### src/rtl/apbdma_pkg.sv
// apbdma_pkg: shared types and helpers for the APB DMA backend.
//   state_t      - APB initiator FSM states
//   BeatCntWidth - width of the remaining-beat counter (255 bytes at NB=1 -> 255 beats)
//   strobe_en()  - per-lane write strobe enable for the last (possibly partial) beat
package apbdma_pkg;

  typedef enum logic [2:0] {
    IDLE   = 3'd0,
    WAIT_W = 3'd1,
    SETUP  = 3'd2,
    ACCESS = 3'd3,
    WAIT_R = 3'd4
  } state_t;

  localparam int BeatCntWidth = 9;

  // A lane is enabled on every beat except the tail of a partial last beat,
  // where only the lanes below last_bytes carry data.
  function automatic logic strobe_en(input int unsigned lane,
                                     input logic [7:0] last_bytes,
                                     input logic last_beat);
    logic en;
    if (last_beat && (last_bytes != 8'd0)) begin
      en = (lane < {24'd0, last_bytes});
    end else begin
      en = 1'b1;
    end
    return en;
  endfunction

endpackage

### src/rtl/apbdma_timeout_cnt.sv
// apbdma_timeout_cnt: pready watchdog for the APB DMA initiator.
// Only instantiated when APBDMA_TIMEOUT_EN is defined.
// Ports:
//   clk_i, rst_i - clock, asynchronous active-high reset
//   clear_i      - restart the count (driven while the FSM is in SETUP)
//   run_i        - count this cycle (driven while the FSM is in ACCESS)
//   expired_o    - high in the TimeoutCycles-th consecutive ACCESS cycle
module apbdma_timeout_cnt #(
  parameter int TimeoutCycles = 1024
) (
  input  logic clk_i,
  input  logic rst_i,
  input  logic clear_i,
  input  logic run_i,
  output logic expired_o
);

  localparam int CntWidth = $clog2(TimeoutCycles + 1);

  logic [CntWidth-1:0] cnt_r;

  // ACCESS cycle counter; saturates so a stuck FSM cannot wrap it back to zero
  always_ff @(posedge clk_i or posedge rst_i) begin
    if (rst_i) begin
      cnt_r <= '0;
    end else if (clear_i) begin
      cnt_r <= '0;
    end else if (run_i && (cnt_r != CntWidth'(TimeoutCycles))) begin
      cnt_r <= cnt_r + CntWidth'(1);
    end else begin
      cnt_r <= cnt_r;
    end
  end

  // cnt_r holds the number of ACCESS cycles already elapsed, so this fires in the last allowed one
  assign expired_o = run_i && (cnt_r == CntWidth'(TimeoutCycles - 1));

endmodule

### src/rtl/apbdma_apb_master.sv
// apbdma_apb_master: APB4 initiator backend of the APB DMA.
// Accepts a start command (address, byte count, direction) and either drains
// W FIFO beats into APB writes or performs APB reads and pushes the words
// into the R FIFO. Every beat takes at least 3 cycles.
// Optional feature: define APBDMA_TIMEOUT_EN to abort an ACCESS phase that
// sees no pready_i within TimeoutCycles cycles (sets err_o).
// Ports:
//   clk_i, rst_i                          - clock, asynchronous active-high reset
//   start_i, start_addr_i, num_bytes_i, rw_i - command from config registers
//   busy_o, err_o                         - status (err_o sticky until next start)
//   w_data_i, w_strb_i, w_valid_i, w_ready_o - W FIFO pop side
//   r_data_o, r_valid_o, r_ready_i        - R FIFO push side
//   paddr_o .. pstrb_o / pready_i .. pslverr_i - APB4 master port
module apbdma_apb_master
  import apbdma_pkg::*;
#(
  parameter int AddrWidth     = 32,
  parameter int DataWidth     = 32,
  parameter int TimeoutCycles = 1024
) (
  input  logic                   clk_i,
  input  logic                   rst_i,
  input  logic                   start_i,
  input  logic [AddrWidth-1:0]   start_addr_i,
  input  logic [7:0]             num_bytes_i,
  input  logic                   rw_i,
  output logic                   busy_o,
  output logic                   err_o,
  input  logic [DataWidth-1:0]   w_data_i,
  input  logic [DataWidth/8-1:0] w_strb_i,
  input  logic                   w_valid_i,
  output logic                   w_ready_o,
  output logic [DataWidth-1:0]   r_data_o,
  output logic                   r_valid_o,
  input  logic                   r_ready_i,
  output logic [AddrWidth-1:0]   paddr_o,
  output logic [2:0]             pprot_o,
  output logic                   psel_o,
  output logic                   penable_o,
  output logic                   pwrite_o,
  output logic [DataWidth-1:0]   pwdata_o,
  output logic [DataWidth/8-1:0] pstrb_o,
  input  logic                   pready_i,
  input  logic [DataWidth-1:0]   prdata_i,
  input  logic                   pslverr_i
);

  localparam int NB    = DataWidth / 8;
  localparam int LogNb = $clog2(NB);
  localparam logic [AddrWidth-1:0] AddrMask = AddrWidth'(NB - 1);

  state_t                  state_r, state_next_s;
  logic [AddrWidth-1:0]    addr_r;
  logic [BeatCntWidth-1:0] beats_r;
  logic [7:0]              last_bytes_r;
  logic                    rw_r, err_r;
  logic                    busy_r, psel_r, penable_r, pwrite_r, w_ready_r, r_valid_r;
  logic [DataWidth-1:0]    wdata_r, rdata_r;
  logic [NB-1:0]           pstrb_r, mask_s;
  logic                    accept_s, pop_s, beat_done_s, err_set_s, capture_s;
  logic                    last_beat_s, rw_next_s, timeout_s;
  logic [BeatCntWidth-1:0] beats_init_s;

  assign last_beat_s  = (beats_r == BeatCntWidth'(1));
  assign rw_next_s    = accept_s ? rw_i : rw_r;
  // ceil(num_bytes / NB); the 9-bit sum cannot overflow for NB <= 128
  assign beats_init_s = ({1'b0, num_bytes_i} + BeatCntWidth'(NB - 1)) >> LogNb;

`ifdef APBDMA_TIMEOUT_EN
  apbdma_timeout_cnt #(
    .TimeoutCycles(TimeoutCycles)
  ) u_timeout_cnt (
    .clk_i     (clk_i),
    .rst_i     (rst_i),
    .clear_i   (state_r == SETUP),
    .run_i     (state_r == ACCESS),
    .expired_o (timeout_s)
  );
`else
  // No watchdog: ACCESS waits for pready_i indefinitely
  assign timeout_s = (TimeoutCycles < 0);
`endif

  // Strobe mask for the beat being popped from the W FIFO
  always_comb begin
    mask_s = '0;
    for (int i = 0; i < NB; i++) begin
      mask_s[i] = strobe_en(i, last_bytes_r, last_beat_s);
    end
  end

  // Next-state decode and per-cycle datapath strobes
  always_comb begin
    state_next_s = state_r;
    accept_s     = 1'b0;
    pop_s        = 1'b0;
    beat_done_s  = 1'b0;
    err_set_s    = 1'b0;
    capture_s    = 1'b0;
    case (state_r)
      IDLE: begin
        if (start_i && (num_bytes_i != 8'd0)) begin
          accept_s     = 1'b1;
          state_next_s = rw_i ? WAIT_W : SETUP;
        end else begin
          state_next_s = IDLE;
        end
      end
      WAIT_W: begin
        if (w_valid_i) begin
          pop_s        = 1'b1;
          state_next_s = SETUP;
        end else begin
          state_next_s = WAIT_W;
        end
      end
      SETUP: begin
        state_next_s = ACCESS;
      end
      ACCESS: begin
        // pready_i in the final watchdog cycle still completes the beat
        if (pready_i) begin
          if (pslverr_i) begin
            err_set_s    = 1'b1;
            state_next_s = IDLE;
          end else if (rw_r) begin
            beat_done_s  = 1'b1;
            state_next_s = last_beat_s ? IDLE : WAIT_W;
          end else begin
            capture_s    = 1'b1;
            state_next_s = WAIT_R;
          end
        end else if (timeout_s) begin
          err_set_s    = 1'b1;
          state_next_s = IDLE;
        end else begin
          state_next_s = ACCESS;
        end
      end
      WAIT_R: begin
        if (r_ready_i) begin
          beat_done_s  = 1'b1;
          state_next_s = last_beat_s ? IDLE : SETUP;
        end else begin
          state_next_s = WAIT_R;
        end
      end
      default: begin
        state_next_s = IDLE;
      end
    endcase
  end

  // State register and control outputs, registered from the next state
  always_ff @(posedge clk_i or posedge rst_i) begin
    if (rst_i) begin
      state_r   <= IDLE;
      busy_r    <= 1'b0;
      psel_r    <= 1'b0;
      penable_r <= 1'b0;
      pwrite_r  <= 1'b0;
      w_ready_r <= 1'b0;
      r_valid_r <= 1'b0;
    end else begin
      state_r   <= state_next_s;
      busy_r    <= (state_next_s != IDLE);
      psel_r    <= (state_next_s == SETUP) || (state_next_s == ACCESS);
      penable_r <= (state_next_s == ACCESS);
      pwrite_r  <= rw_next_s && ((state_next_s == SETUP) || (state_next_s == ACCESS));
      w_ready_r <= (state_next_s == WAIT_W);
      r_valid_r <= (state_next_s == WAIT_R);
    end
  end

  // Transfer context, beat data and sticky error
  always_ff @(posedge clk_i or posedge rst_i) begin
    if (rst_i) begin
      addr_r       <= '0;
      beats_r      <= '0;
      last_bytes_r <= 8'd0;
      rw_r         <= 1'b0;
      err_r        <= 1'b0;
      wdata_r      <= '0;
      rdata_r      <= '0;
      pstrb_r      <= '0;
    end else begin
      if (accept_s) begin
        addr_r       <= start_addr_i & ~AddrMask;
        beats_r      <= beats_init_s;
        last_bytes_r <= num_bytes_i & 8'(NB - 1);
        rw_r         <= rw_i;
        pstrb_r      <= '0;
      end else if (beat_done_s) begin
        addr_r  <= addr_r + AddrWidth'(NB);
        beats_r <= beats_r - BeatCntWidth'(1);
      end else if (pop_s) begin
        wdata_r <= w_data_i;
        pstrb_r <= w_strb_i & mask_s;
      end
      if (capture_s) begin
        rdata_r <= prdata_i;
      end
      if (accept_s) begin
        err_r <= 1'b0;
      end else if (err_set_s) begin
        err_r <= 1'b1;
      end
    end
  end

  assign busy_o    = busy_r;
  assign err_o     = err_r;
  assign w_ready_o = w_ready_r;
  assign r_data_o  = rdata_r;
  assign r_valid_o = r_valid_r;
  assign paddr_o   = addr_r;
  assign pprot_o   = 3'b000;
  assign psel_o    = psel_r;
  assign penable_o = penable_r;
  assign pwrite_o  = pwrite_r;
  assign pwdata_o  = wdata_r;
  assign pstrb_o   = pstrb_r;

endmodule

### config.mk
export PLATFORM = asap7
export DESIGN_NAME = apbdma_apb_master
export DESIGN_NICKNAME = d
export VERILOG_FILES = /design/src/rtl/apbdma_pkg.sv /design/src/rtl/apbdma_timeout_cnt.sv /design/src/rtl/apbdma_apb_master.sv
export SDC_FILE = /design/constraint.sdc
export NUM_CORES = 1
export LEC_CHECK = 0
export BUFFER_PORTS_ARGS = -buffer_cell BUFx2_ASAP7_75t_R
export CAP_MARGIN = 20
export CELL_PAD_IN_SITES_DETAIL_PLACEMENT = 0
export CELL_PAD_IN_SITES_GLOBAL_PLACEMENT = 1
export CORE_MARGIN = 1.2
export CORE_UTILIZATION = 25
export CORNER = BC
export CTS_BUF_LIST = BUFx8_ASAP7_75t_R
export DETAILED_ROUTE_END_ITERATION = 7
export GPL_ROUTABILITY_DRIVEN = 1
export PLACE_DENSITY_LB_ADDON = 0.05
export SETUP_SLACK_MARGIN = 10.0
export SYNTH_ARGS = -nofsm -noshare
export SYNTH_HDL_FRONTEND = slang
export SYNTH_SLANG_ARGS = --single-unit
### constraint.sdc
# times in ps, capacitances in fF
create_clock -name clk_i -period 338 [get_ports clk_i]
set_input_delay 84.5 -clock clk_i [delete_from_list [all_inputs] [get_ports clk_i]]
set_output_delay 84.5 -clock clk_i [all_outputs]
set_load 10 [all_outputs]
**Yosys cells after proc, flatten, opt, wreduce, memory -nomap -nowiden**

Cells that the tools add are included.

- Flip-flop bits (word level): 122
- Output and inout bits: 110
- Word-level logic and storage cells: 88

- Muxes and demuxes: 40
- $add $sub $neg: 3
- Bitwise logic cells: 3
- Magnitude comparators: 4
- Equality and inequality tests: 10
- Reduce and logical (&&, ||, !) cells: 13

Operator list:

| kind | count |
|---|---|
| $mux W32 | 2 |
| $add A32 B3 Y32 const B | 1 |
| $mux W1 | 23 |
| $mux W9 | 2 |
| $reduce_bool A8 Y1 | 2 |
| $pmux W3 S5 | 1 |
| $eq A3 B2 Y1 const B | 4 |
| $mux W3 | 4 |
| $mux W4 | 3 |
| $add A8 B2 Y9 const B | 1 |
| $eq A9 B1 Y1 const B | 1 |
| $sub A9 B1 Y9 const B | 1 |
| $mux W2 | 4 |
| $eq A3 B1 Y1 const B | 2 |
| $eq A3 B3 Y1 const B | 2 |
| $reduce_bool A2 Y1 | 3 |
| $and A4 B4 Y4 | 1 |
| $lt A1 B2 Y1 const A | 2 |
| $lt A2 B2 Y1 const A | 2 |
| $logic_and A1 B1 Y1 | 3 |
| $logic_not A3 Y1 | 1 |
| $reduce_and A3 Y1 | 1 |
| $reduce_bool A3 Y1 | 1 |
| $ne A2 B2 Y1 const B | 1 |
| other kinds (4) | 5 |

**Logic depth before layout (Yosys ltp)**

Gate-level depths: netlist of the first run.

- Word-level depth: 9
- Gate-level depth with buffers: 7
- Mapped depth without buffers: 5

**Worst setup path after synthesis of the first run**

Ideal clock, no wire load.

- Path kind: in2reg
- From: input num_bytes_i[4]
- To: register addr_r[19], in the netlist paddr_o[19]
- Stages on the path: 6
- Setup slack: 95.0 ps
- Arrival time: 228.2 ps
- Data required time: 323.2 ps
- Setup time: 14.8 ps
- Path through: OR4x1 > OAI21x1 > AND3x1 > BUFx2 > AO21x1 > AO211x2

- Word-level cells in the longest chain between the ends: 5
- Elaborated cells on any way between the ends: 6
- Those cells by class: mux: 3; reduce/logical: 3

RTL lines:

| what | line | text |
|---|---|---|
| start, declared | apbdma_apb_master.sv:25 | `input logic [7:0] num_bytes_i,` |
| $reduce_bool A8 Y1 (*) | apbdma_apb_master.sv:102 | `if (start_i && (num_bytes_i != 8'd0)) begin` |
| $logic_and A1 B1 Y1 (*) | apbdma_apb_master.sv:102 |  |
| $mux W1 (*) | apbdma_apb_master.sv:102 |  |
| $mux W1 (*) | apbdma_apb_master.sv:100 | `case (state_r)` |
| $mux W32 or $reduce_bool A2 Y1 (tied branches) | -- |  |
| end signal, assigned | apbdma_apb_master.sv:188 | `addr_r <= start_addr_i & ~AddrMask;` |
| end signal, assigned | apbdma_apb_master.sv:194 | `addr_r <= addr_r + AddrWidth'(NB);` |
| end, declared | apbdma_apb_master.sv:53 | `logic [AddrWidth-1:0] addr_r;` |

Every way passes the cells marked *; elsewhere a longest branch is shown, timed or not.
A chain may end at the register's enable or synchronous reset.

**Worst setup path in the final report of the first run**

- From: register addr_r[3], in the netlist paddr_o[3]
- To: register addr_r[25], in the netlist paddr_o[25]

- Word-level cells in the longest chain between the ends: 3

RTL lines:

| what | line | text |
|---|---|---|
| $add A32 B3 Y32 | apbdma_apb_master.sv:194 |  |
| $mux W32 | apbdma_apb_master.sv:193 | `end else if (beat_done_s) begin` |
| $mux W32 | apbdma_apb_master.sv:187 | `if (accept_s) begin` |

No other way between the ends. The select of a mux whose other input is x is not followed.

==> flow_metrics.env, run 1 <==
export IMPL_drive_gt1_share_pct=44.6
export IMPL_finalHoldViolCount=0
export IMPL_synthXorXnorAreaFrac_pct=3.58
export IMPL_crit_slowest_cell="DFFASRHQNx1"
export IMPL_synth_cells=634
export IMPL_p_total_uw=3560
export IMPL_grt_pass1_wl_um=3760
export IMPL_ant_nets=0
export IMPL_crit_path_end_kind="flip-flop"
export IMPL_vias=6985
export IMPL_synthTopCellsByArea="DFFASRHQNx1 50%, OA21x2 8.4%, INVx1 5.9%"
export IMPL_rows=69
export IMPL_avgSynthCellArea_um2=0.141
export IMPL_setup_viol=0
export IMPL_rsz0062_at_grt="no"
export IMPL_fin_nets=1088
export IMPL_worst_path_buf_inv=0
export IMPL_design_core_area_um2=351
export IMPL_syn_cell_area_um2=89.6
export IMPL_wl_m2_um=1080
export IMPL_max_freq_mhz=3980
export IMPL_leakagePower_uw=0.0597
export IMPL_dr_wl_m4_um=209
export IMPL_status="finished clean"
export IMPL_dp_hpwl_um=1850
export IMPL_cts_resized=0
export IMPL_synthSimpleGateAreaFrac_pct=18.1
export IMPL_crit_chain="OR4x2, OR4x2, OR5x1, XNOR2x2, AO21x2"
export IMPL_wl_per_cell_um=2.23
export IMPL_cts_sinks=118
export IMPL_avgViaCountPerCell=6.22
export IMPL_htree_levels=4
export IMPL_synth_compound_area_share_pct=19.6
export IMPL_clockBufferDepth=2
export IMPL_cpLargestDelayFamily="simple AND/OR/NAND/NOR gates"
export IMPL_required_ps=372
export IMPL_routed_wl_m3_um=1070
export IMPL_yosysSeqAreaShare_pct=49.9
export IMPL_place_gp_congestion=0.542
export IMPL_grt_max_degree=54
export IMPL_cpPeakStageDelay_ps=54
export IMPL_critical_path_arrival_ps=285
export IMPL_fp_dieW_um=21.3
export IMPL_crit_path_start_kind="flip-flop"
export IMPL_irDropWorstVdd_mv=4.07
export IMPL_seqCellArea_um2=44.7
export IMPL_fin_crit_sh_pct=74.3
export IMPL_report_final_slew_viol_count=0
export IMPL_area_delta_synth_final_pct=31.8
export IMPL_synth_comb_area_leader="compound AO/OA/AOI/OAI gates"
export IMPL_worstSetupPathType="flip-flop to flip-flop"
export IMPL_r2r_cells=5
export IMPL_crit_cells=5
export IMPL_root_buffer="BUFx8"
export IMPL_nFillCells=1876
export IMPL_multi_input_comb_area_um2=36.9
export IMPL_cap_violations=0
export IMPL_netlist_cell_type_count=37
export IMPL_synth_fa_ha_area_share_pct=0
export IMPL_dp_cells=1091
export IMPL_tightest_slew_ps=187
export IMPL_hold_class="input port to async pin"
export IMPL_path_max_fanout=12
export IMPL_dp_worst_setup_slack_ps=54.0
export IMPL_yosys_warnings=1
export IMPL_clock_skew_final_ps=3.50
export IMPL_n_antenna_cell=0
export IMPL_slew_headroom_pct=41.7
export IMPL_synth_top_area_share_pct=49.9
export IMPL_die_height_um=21.3
export IMPL_first_pass_iters=2
export IMPL_port_buffers=218
export IMPL_cts_tree="done"
export IMPL_post_route_min_period_ps=251
export IMPL_drtIter0Drc=139
export IMPL_synth_seq_cells=118
export IMPL_hold_buffers=0
export IMPL_clk_latency_ps=48
export IMPL_grt_util_all_layers_pct=6.67
export IMPL_grt_pass1_vias=6621
export IMPL_yosysTopAreaCell="DFFASRHQNx1"
export IMPL_grt_overflow_total=0
export IMPL_finalWorstSetupSlack_ps=87.0
export IMPL_fin_setup_tns_ps=0
export IMPL_power_density_mw_per_mm2=30100
export IMPL_postCtsSetupRepairBufs=0
export IMPL_clk_pin_slew_ps=11
export IMPL_drc_errors=0
export IMPL_fin_cells=1123
export IMPL_crit_path_frequent_cell="OR4x2"
export IMPL_wirelength_um=2510
export IMPL_initial_core_util_pct=25.5
export IMPL_io_pins=226
export IMPL_cts_buffers=17
export IMPL_die_area_um2=455
## worst reg2reg max path: stages (launching register included)
cell,delay [ps]
DFFASRHQNx1,54
OR4x2,45
OR4x2,51
OR5x1,49
XNOR2x2,25
AO21x2,14
## cell families after synthesis
family | count (synthesis)
buffers and inverters | 155
AO/OA/AOI/OAI | 164
other | 2
AND/OR/NAND/NOR | 175
XOR/XNOR | 20
flip-flops | 118
## metrics by stage
stage	hold slack [ps]	utilization (%)	cell area [um^2]
4_1_cts	46.3	33.6	118
3_5_place_dp	47.9	32.4	114
6_report	41.5	33.6	118
2_1_floorplan	46.9	-	94.9
5_1_grt	46.1	33.6	118
3_3_place_gp	47.9	32.4	114
## Yosys cell counts
cell type	n
AND2x2	24
AND3x1	11
AND4x1	7
AND5x1	7
AO211x2	1
AO21x1	44
AO21x2	1
AO221x1	6
AO221x2	1
AO222x2	1
AO22x1	4
AO32x1	9
AOI211x1	5
AOI21x1	2
AOI22x1	1
BUFx2	32
BUFx6f	1
DFFASRHQNx1	118
INVx1	121
INVx2	1
NAND2x1	38
NAND3x1	1
NOR2x1	9
OA211x2	9
OA21x2	74
OAI21x1	6
OR2x2	38
OR2x4	1
OR3x1	19
OR3x4	2
OR4x1	10
OR4x2	3
OR5x1	5
TIEHIx1	1
TIELOx1	1
XNOR2x2	12
XOR2x2	8
## report_power, final
group / internal (uW) / switching [uW]
Clock: 290 / 217
Sequential: 893 / 186
Combinational: 695 / 1270
## worst paths after layout
check / start / end / slack, ps
max reg2reg: paddr_o[3] / paddr_o[25] / 87
max in group asynchronous: rst_i / r_data_o[5] / 194
min reg2reg: pwdata_o[6] / pwdata_o[6] / 48
min in group clk_i: pwdata_o[6] / pwdata_o[6] / 48
max: paddr_o[3] / paddr_o[25] / 87
min: rst_i / r_data_o[21] / 41
## layout make-up
type / instances / area share [%]
tie: 123 / 4.56
inverter: 122 / 4.56
clock inverter: 11 / 0.581
clock buffer: 21 / 3.11
timing repair buffer: 231 / 14.6
sequential: 118 / 37.9
tap: 138 / 3.41
multi-input combinational: 359 / 31.3
## flip-flops by register name, indices dropped and copies added, names as in the netlist
| register | cells |
|---|---|
| paddr_o | 30 |
| psel_o | 1 |
| penable_o | 1 |
| beats_r | 9 |
| pwdata_o | 32 |
| state_r | 1 |
| pwrite_o | 1 |
| last_bytes_r | 2 |
| r_data_o | 32 |
| w_ready_o | 1 |
| r_valid_o | 1 |
| pstrb_o | 4 |
| busy_o | 1 |
| err_o | 1 |
| rw_r | 1 |
## per-layer routing
layer / up-vias / global-route usage (%) / share of wire [%]
M7: - / 0 / 0
M6: 0 / 0 / 0
M5: 0 / 2.81 / 5.9
M4: 134 / 2.86 / 8.3
M3: 361 / 11.8 / 43
M2: 3853 / 15.5 / 43
M1: 2637 / - / -
## cells in the final DEF (no fill, tap or decap), types with 7 or more instances in the layout
| cell type | count |
|---|---|
| BUFx8 | 21 |
| NOR2x1 | 9 |
| AO21x1 | 44 |
| AND3x1 | 11 |
| AO32x1 | 9 |
| OR2x2 | 38 |
| BUFx2 | 218 |
| INVx1 | 122 |
| OR4x1 | 10 |
| DFFASRHQNx1 | 118 |
| AND5x1 | 7 |
| OA211x2 | 9 |
| AND2x2 | 24 |
| AND4x1 | 7 |
| TIEHIx1 | 118 |
| BUFx3 | 10 |
| NAND2x1 | 38 |
| OR3x1 | 18 |
| XOR2x2 | 8 |
| OA21x2 | 74 |
| XNOR2x2 | 12 |
Power figures use the tool's default switching activity.
==> run 2: changes to the inputs <==
==> constraint.sdc (replaced) <==
# times in ps, capacitances in fF
create_clock -name clk_i -period 260 [get_ports clk_i]
set_input_delay 65 -clock clk_i [delete_from_list [all_inputs] [get_ports clk_i]]
set_output_delay 65 -clock clk_i [all_outputs]
set_load 10 [all_outputs]
==> flow_metrics.env, run 2 (synthesis results as in run 1) <==
export IMPL_reg2reg_to="paddr_o[25]"
export IMPL_clk_pin_slew_ps=12
export IMPL_hold_path_cell_count=2
export IMPL_die_area_um2=455
export IMPL_tightest_slew_ps=102
export IMPL_grt_pass1_wl_um=3850
export IMPL_drc_errors=0
export IMPL_crit_path_start_kind="flip-flop"
export IMPL_nFillCells=1895
export IMPL_cts_tree="done"
export IMPL_seqCellArea_um2=44.7
export IMPL_report_final_slew_viol_count=0
export IMPL_fp_dieW_um=21.3
export IMPL_clock_skew_final_ps=3.21
export IMPL_grt_max_degree=37
export IMPL_r2r_cells=5
export IMPL_grt_util_all_layers_pct=6.84
export IMPL_post_route_min_period_ps=236
export IMPL_whs_endpoint="pstrb_o[0]"
export IMPL_rows=69
export IMPL_drtIter0Drc=121
export IMPL_dp_hpwl_um=1970
export IMPL_mostFrequentLayoutCells="218 x BUFx2, 122 x INVx1, 118 x DFFASRHQNx1, 118 x TIEHIx1, 74 x OA21x2"
export IMPL_grt_overflow_total=0
export IMPL_cts_buffers=17
export IMPL_hold_class="input port to flip-flop"
export IMPL_grt_pass1_vias=6787
export IMPL_r2r_start="paddr_o[5]"
export IMPL_design_core_area_um2=351
export IMPL_routed_wl_m3_um=1110
export IMPL_area_delta_synth_final_pct=33.6
export IMPL_postCtsSetupRepairBufs=0
export IMPL_port_buffers=218
export IMPL_wl_per_cell_um=2.27
export IMPL_dp_cells=1107
export IMPL_clk_latency_ps=49
export IMPL_multi_input_comb_area_um2=36.9
export IMPL_setup_viol=0
export IMPL_n_antenna_cell=0
export IMPL_leakagePower_uw=0.0617
export IMPL_cts_resized=0
export IMPL_die_height_um=21.3
export IMPL_avgViaCountPerCell=6.23
export IMPL_max_freq_mhz=4240
export IMPL_power_density_mw_per_mm2=39000
export IMPL_slew_headroom_pct=68.1
export IMPL_io_pins=226
export IMPL_fin_nets=1104
export IMPL_root_buffer="BUFx8"
export IMPL_critical_path_arrival_ps=269
export IMPL_wl_m2_um=1130
export IMPL_wirelength_um=2580
export IMPL_finalHoldViolCount=0
export IMPL_irDropWorstVdd_mv=5.58
export IMPL_finalHoldWorstSlack_ps=29.8
export IMPL_fin_setup_tns_ps=0
export IMPL_drive_gt1_share_pct=45.3
export IMPL_rsz0062_at_grt="no"
export IMPL_cap_violations=0
export IMPL_crit_path_end_kind="flip-flop"
export IMPL_fin_cells=1136
export IMPL_clockBufferDepth=2
export IMPL_dr_wl_m4_um=186
export IMPL_status="finished clean"
export IMPL_finalWorstSetupSlack_ps=24.1
export IMPL_htree_levels=4
export IMPL_ant_nets=0
export IMPL_initial_core_util_pct=25.5
export IMPL_path_max_fanout=6
export IMPL_first_pass_iters=4
export IMPL_cts_sinks=118
export IMPL_worstSetupPathType="flip-flop to flip-flop"
export IMPL_dp_worst_setup_slack_ps=11.4
export IMPL_required_ps=293
export IMPL_layout_commonest_cell="BUFx2"
export IMPL_reg2reg_slack_ps=24
export IMPL_fin_crit_sh_pct=90.7
export IMPL_place_gp_congestion=0.533
export IMPL_min_from="w_strb_i[0]"
export IMPL_vias=7079
export IMPL_hold_buffers=0
[run 2: power by group]
part           leakage, uW  internal [uW]  switching (uW)  total [uW]
clock network      0.00366            403             267         669
registers           0.0140           1160             231        1390
logic               0.0440            931            1680        2610
[run 2: cell type report]
type                       instances  share of cell area [%]
sequential                       118                    37.4
multi-input combinational        359                    30.9
timing repair buffer             247                    15.7
inverter                         122                    4.50
tie                              123                    4.50
clock buffer                      23                    3.36
tap                              138                    3.36
clock inverter                     6                   0.268
[run 2: metal layers]
metal | share of wire, % | vias up | track usage [%]
M1 | - | 2666 | -
M2 | 44 | 3920 | 16.0
M3 | 43 | 350 | 12.0
M4 | 7.2 | 143 | 2.87
M5 | 6.0 | 0 | 3.19
M6 | 0 | 0 | 0
M7 | 0 | - | 0
[run 2: worst max-delay path by stage]
stage                    start      endpoint  slack, ps  cells past startpoint
floorplan            r_valid_o  r_data_o[10]         30                      7
global placement     pslverr_i   paddr_o[24]         12                      7
detailed placement   pslverr_i    paddr_o[7]         11                      8
CTS                 paddr_o[5]   paddr_o[23]         25                      6
global route        paddr_o[5]   paddr_o[25]         20                      5
finish              paddr_o[5]   paddr_o[25]         24                      5
[run 2: critical path, stage by stage (launching register included)]
cell and delay (ps):
DFFASRHQNx1 49, OR4x2 42, OR4x2 43, OR5x1 44, XNOR2x2 24, AO21x2 14
[run 2: metrics by stage]
step	cell area [um^2]	util (%)	power [uW]
detailed placement	115	32.8	4040
finish	120	34.1	4670
global placement	115	32.8	4040
global route	120	34.1	4830
CTS	120	34.1	4710
floorplan	94.9	-	3480
==> run 3: changes to the inputs <==
--- a/config.mk
+++ b/config.mk
@@ -16,6 +16,7 @@
 export DETAILED_ROUTE_END_ITERATION = 7
 export GPL_ROUTABILITY_DRIVEN = 1
 export PLACE_DENSITY_LB_ADDON = 0.05
+export RECOVER_POWER = 25
 export SETUP_SLACK_MARGIN = 10.0
 export SYNTH_ARGS = -nofsm -noshare
 export SYNTH_HDL_FRONTEND = slang
==> flow_metrics.env, run 3 (synthesis results as in run 1) <==
export IMPL_drtIter0Drc=136
export IMPL_initial_core_util_pct=25.5
export IMPL_postCtsSetupRepairBufs=0
export IMPL_layout_commonest_cell="BUFx2"
export IMPL_reg2reg_slack_ps=25
export IMPL_grt_util_all_layers_pct=6.84
export IMPL_power_switching_share_pct=46.6
export IMPL_report_final_slew_viol_count=0
export IMPL_grt_pass1_vias=6787
export IMPL_drive_gt1_share_pct=45.2
export IMPL_worstSetupPathType="flip-flop to flip-flop"
export IMPL_clkPwrFrac_pct=14.3
export IMPL_leakagePower_uw=0.0614
export IMPL_tightest_slew_ps=250
export IMPL_rows=69
export IMPL_dp_cells=1107
export IMPL_die_height_um=21.3
export IMPL_crit_path_start_kind="flip-flop"
export IMPL_fp_dieW_um=21.3
export IMPL_power_internal_uw=2490
export IMPL_first_pass_iters=4
export IMPL_cpPeakStageDelay_ps=49
export IMPL_critical_path_arrival_ps=269
export IMPL_cts_tree="done"
export IMPL_clock_skew_final_ps=3.19
export IMPL_fin_cells=1136
export IMPL_avgViaCountPerCell=6.24
export IMPL_whs_endpoint="pstrb_o[0]"
export IMPL_hold_buffers=0
export IMPL_mostFrequentLayoutCells="224 x BUFx2, 123 x INVx1, 118 x DFFASRHQNx1, 118 x TIEHIx1, 74 x OA21x2"
export IMPL_ant_nets=0
export IMPL_fin_crit_sh_pct=90.5
export IMPL_power_switching_uw=2170
export IMPL_clk_pin_slew_ps=12
export IMPL_required_ps=293
export IMPL_max_freq_mhz=4250
export IMPL_reg2reg_to="paddr_o[25]"
export IMPL_wl_m2_um=1130
export IMPL_hold_path_cell_count=2
export IMPL_clockBufferDepth=2
export IMPL_hold_class="input port to flip-flop"
export IMPL_wl_per_cell_um=2.27
export IMPL_cts_buffers=17
export IMPL_min_from="w_strb_i[0]"
export IMPL_root_buffer="BUFx8"
export IMPL_die_area_um2=455
export IMPL_finalHoldWorstSlack_ps=29.8
export IMPL_cpLargestDelayFamily="simple AND/OR/NAND/NOR gates"
export IMPL_rsz0062_at_grt="no"
export IMPL_setup_viol=0
export IMPL_crit_path_frequent_cell="OR4x2"
export IMPL_finalHoldViolCount=0
export IMPL_area_delta_synth_final_pct=33.3
export IMPL_power_frac_comb_pct=55.8
export IMPL_wirelength_um=2580
export IMPL_p_seq_share_pct=29.9
export IMPL_crit_chain="OR4x2, OR4x2, OR5x1, XNOR2x2, AO21x2"
export IMPL_vias=7083
export IMPL_port_buffers=218
export IMPL_io_pins=226
export IMPL_routed_wl_m3_um=1110
export IMPL_grt_pass1_wl_um=3850
export IMPL_fin_nets=1104
export IMPL_cts_sinks=118
export IMPL_nFillCells=1901
export IMPL_grt_max_degree=37
export IMPL_design_core_area_um2=351
export IMPL_power_density_mw_per_mm2=39100
export IMPL_path_max_fanout=6
export IMPL_status="finished clean"
export IMPL_dr_wl_m4_um=188
export IMPL_crit_path_end_kind="flip-flop"
export IMPL_grt_overflow_total=0
export IMPL_clk_latency_ps=49
export IMPL_slew_headroom_pct=21.9
export IMPL_r2r_cells=5
export IMPL_irDropWorstVdd_mv=5.58
export IMPL_dp_hpwl_um=1970
export IMPL_worst_path_buf_inv=0
export IMPL_cap_violations=0
export IMPL_drc_errors=0
export IMPL_cts_resized=0
export IMPL_fin_setup_tns_ps=0
export IMPL_place_gp_congestion=0.533
export IMPL_r2r_start="paddr_o[5]"
export IMPL_n_antenna_cell=0
export IMPL_post_route_min_period_ps=235
export IMPL_crit_slowest_cell="DFFASRHQNx1"
export IMPL_htree_levels=4
==> run 3: changes by cell type in the layout (fill, tap and decap cells not counted) <==
cell / delta
BUFx2: +6
BUFx3: -4
BUFx6f: -2
INVx1: +1
INVx3: -1
==> run 3: worst max path at each step <==
stage	cells after the start	from	end	slack (ps)
2_1_floorplan	7	r_valid_o	r_data_o[10]	30
3_3_place_gp	7	pslverr_i	paddr_o[24]	12
3_5_place_dp	8	pslverr_i	paddr_o[7]	11
4_1_cts	6	paddr_o[5]	paddr_o[23]	25
5_1_grt	5	paddr_o[5]	paddr_o[25]	20
6_report	5	paddr_o[5]	paddr_o[25]	25
==> run 3: metal layers <==
layer | part of all wire [%] | track usage (%)
M2 | 44 | 16.0
M3 | 43 | 12.0
M4 | 7.3 | 2.87
M5 | 6.0 | 3.19
M6 | 0 | 0
M7 | 0 | 0
==> run 3: stage by stage <==
| step | area (um^2) | utilization (%) | power [uW] | worst slack, ps |
|---|---|---|---|---|
| 6_report | 119 | 34.0 | 4670 | 24.7 |
| 5_1_grt | 119 | 34.0 | 4830 | 20.3 |
| 4_1_cts | 120 | 34.1 | 4710 | 25.4 |
| 2_1_floorplan | 94.9 | - | 3480 | 29.7 |
| 3_3_place_gp | 115 | 32.8 | 4040 | 12.0 |
| 3_5_place_dp | 115 | 32.8 | 4040 | 11.4 |
==> run 3: final cells by class <==
cell class | count | area [um^2] | area share [%]
Clock inverter | 6 | 0.321 | 0.269
Timing Repair Buffer | 247 | 18.6 | 15.6
Inverter | 122 | 5.35 | 4.48
Tap cell | 138 | 4.02 | 3.37
Multi-Input combinational cell | 359 | 36.9 | 30.9
Tie cell | 123 | 5.38 | 4.51
Clock buffer | 23 | 4.02 | 3.37
Sequential cell | 118 | 44.7 | 37.5
==> run 3: power by group through the flow <==
stage	sequential (uW)	clock, uW	combinational [uW]
after global placement	1410	0	2630
final	1390	669	2610
after CTS	1390	682	2640
after detailed placement	1410	0	2630
after floorplan	1390	0	2090
after global routing	1420	709	2700
==> run 3: worst register-to-register path: cells and delay by family, from the launching register on <==
kind,cells,stage delay (ps)
and+or+nand+nor,3,131
DFF,1,49
xor gates and xnor gates,1,25
AOI/OAI and AO/OA,1,14
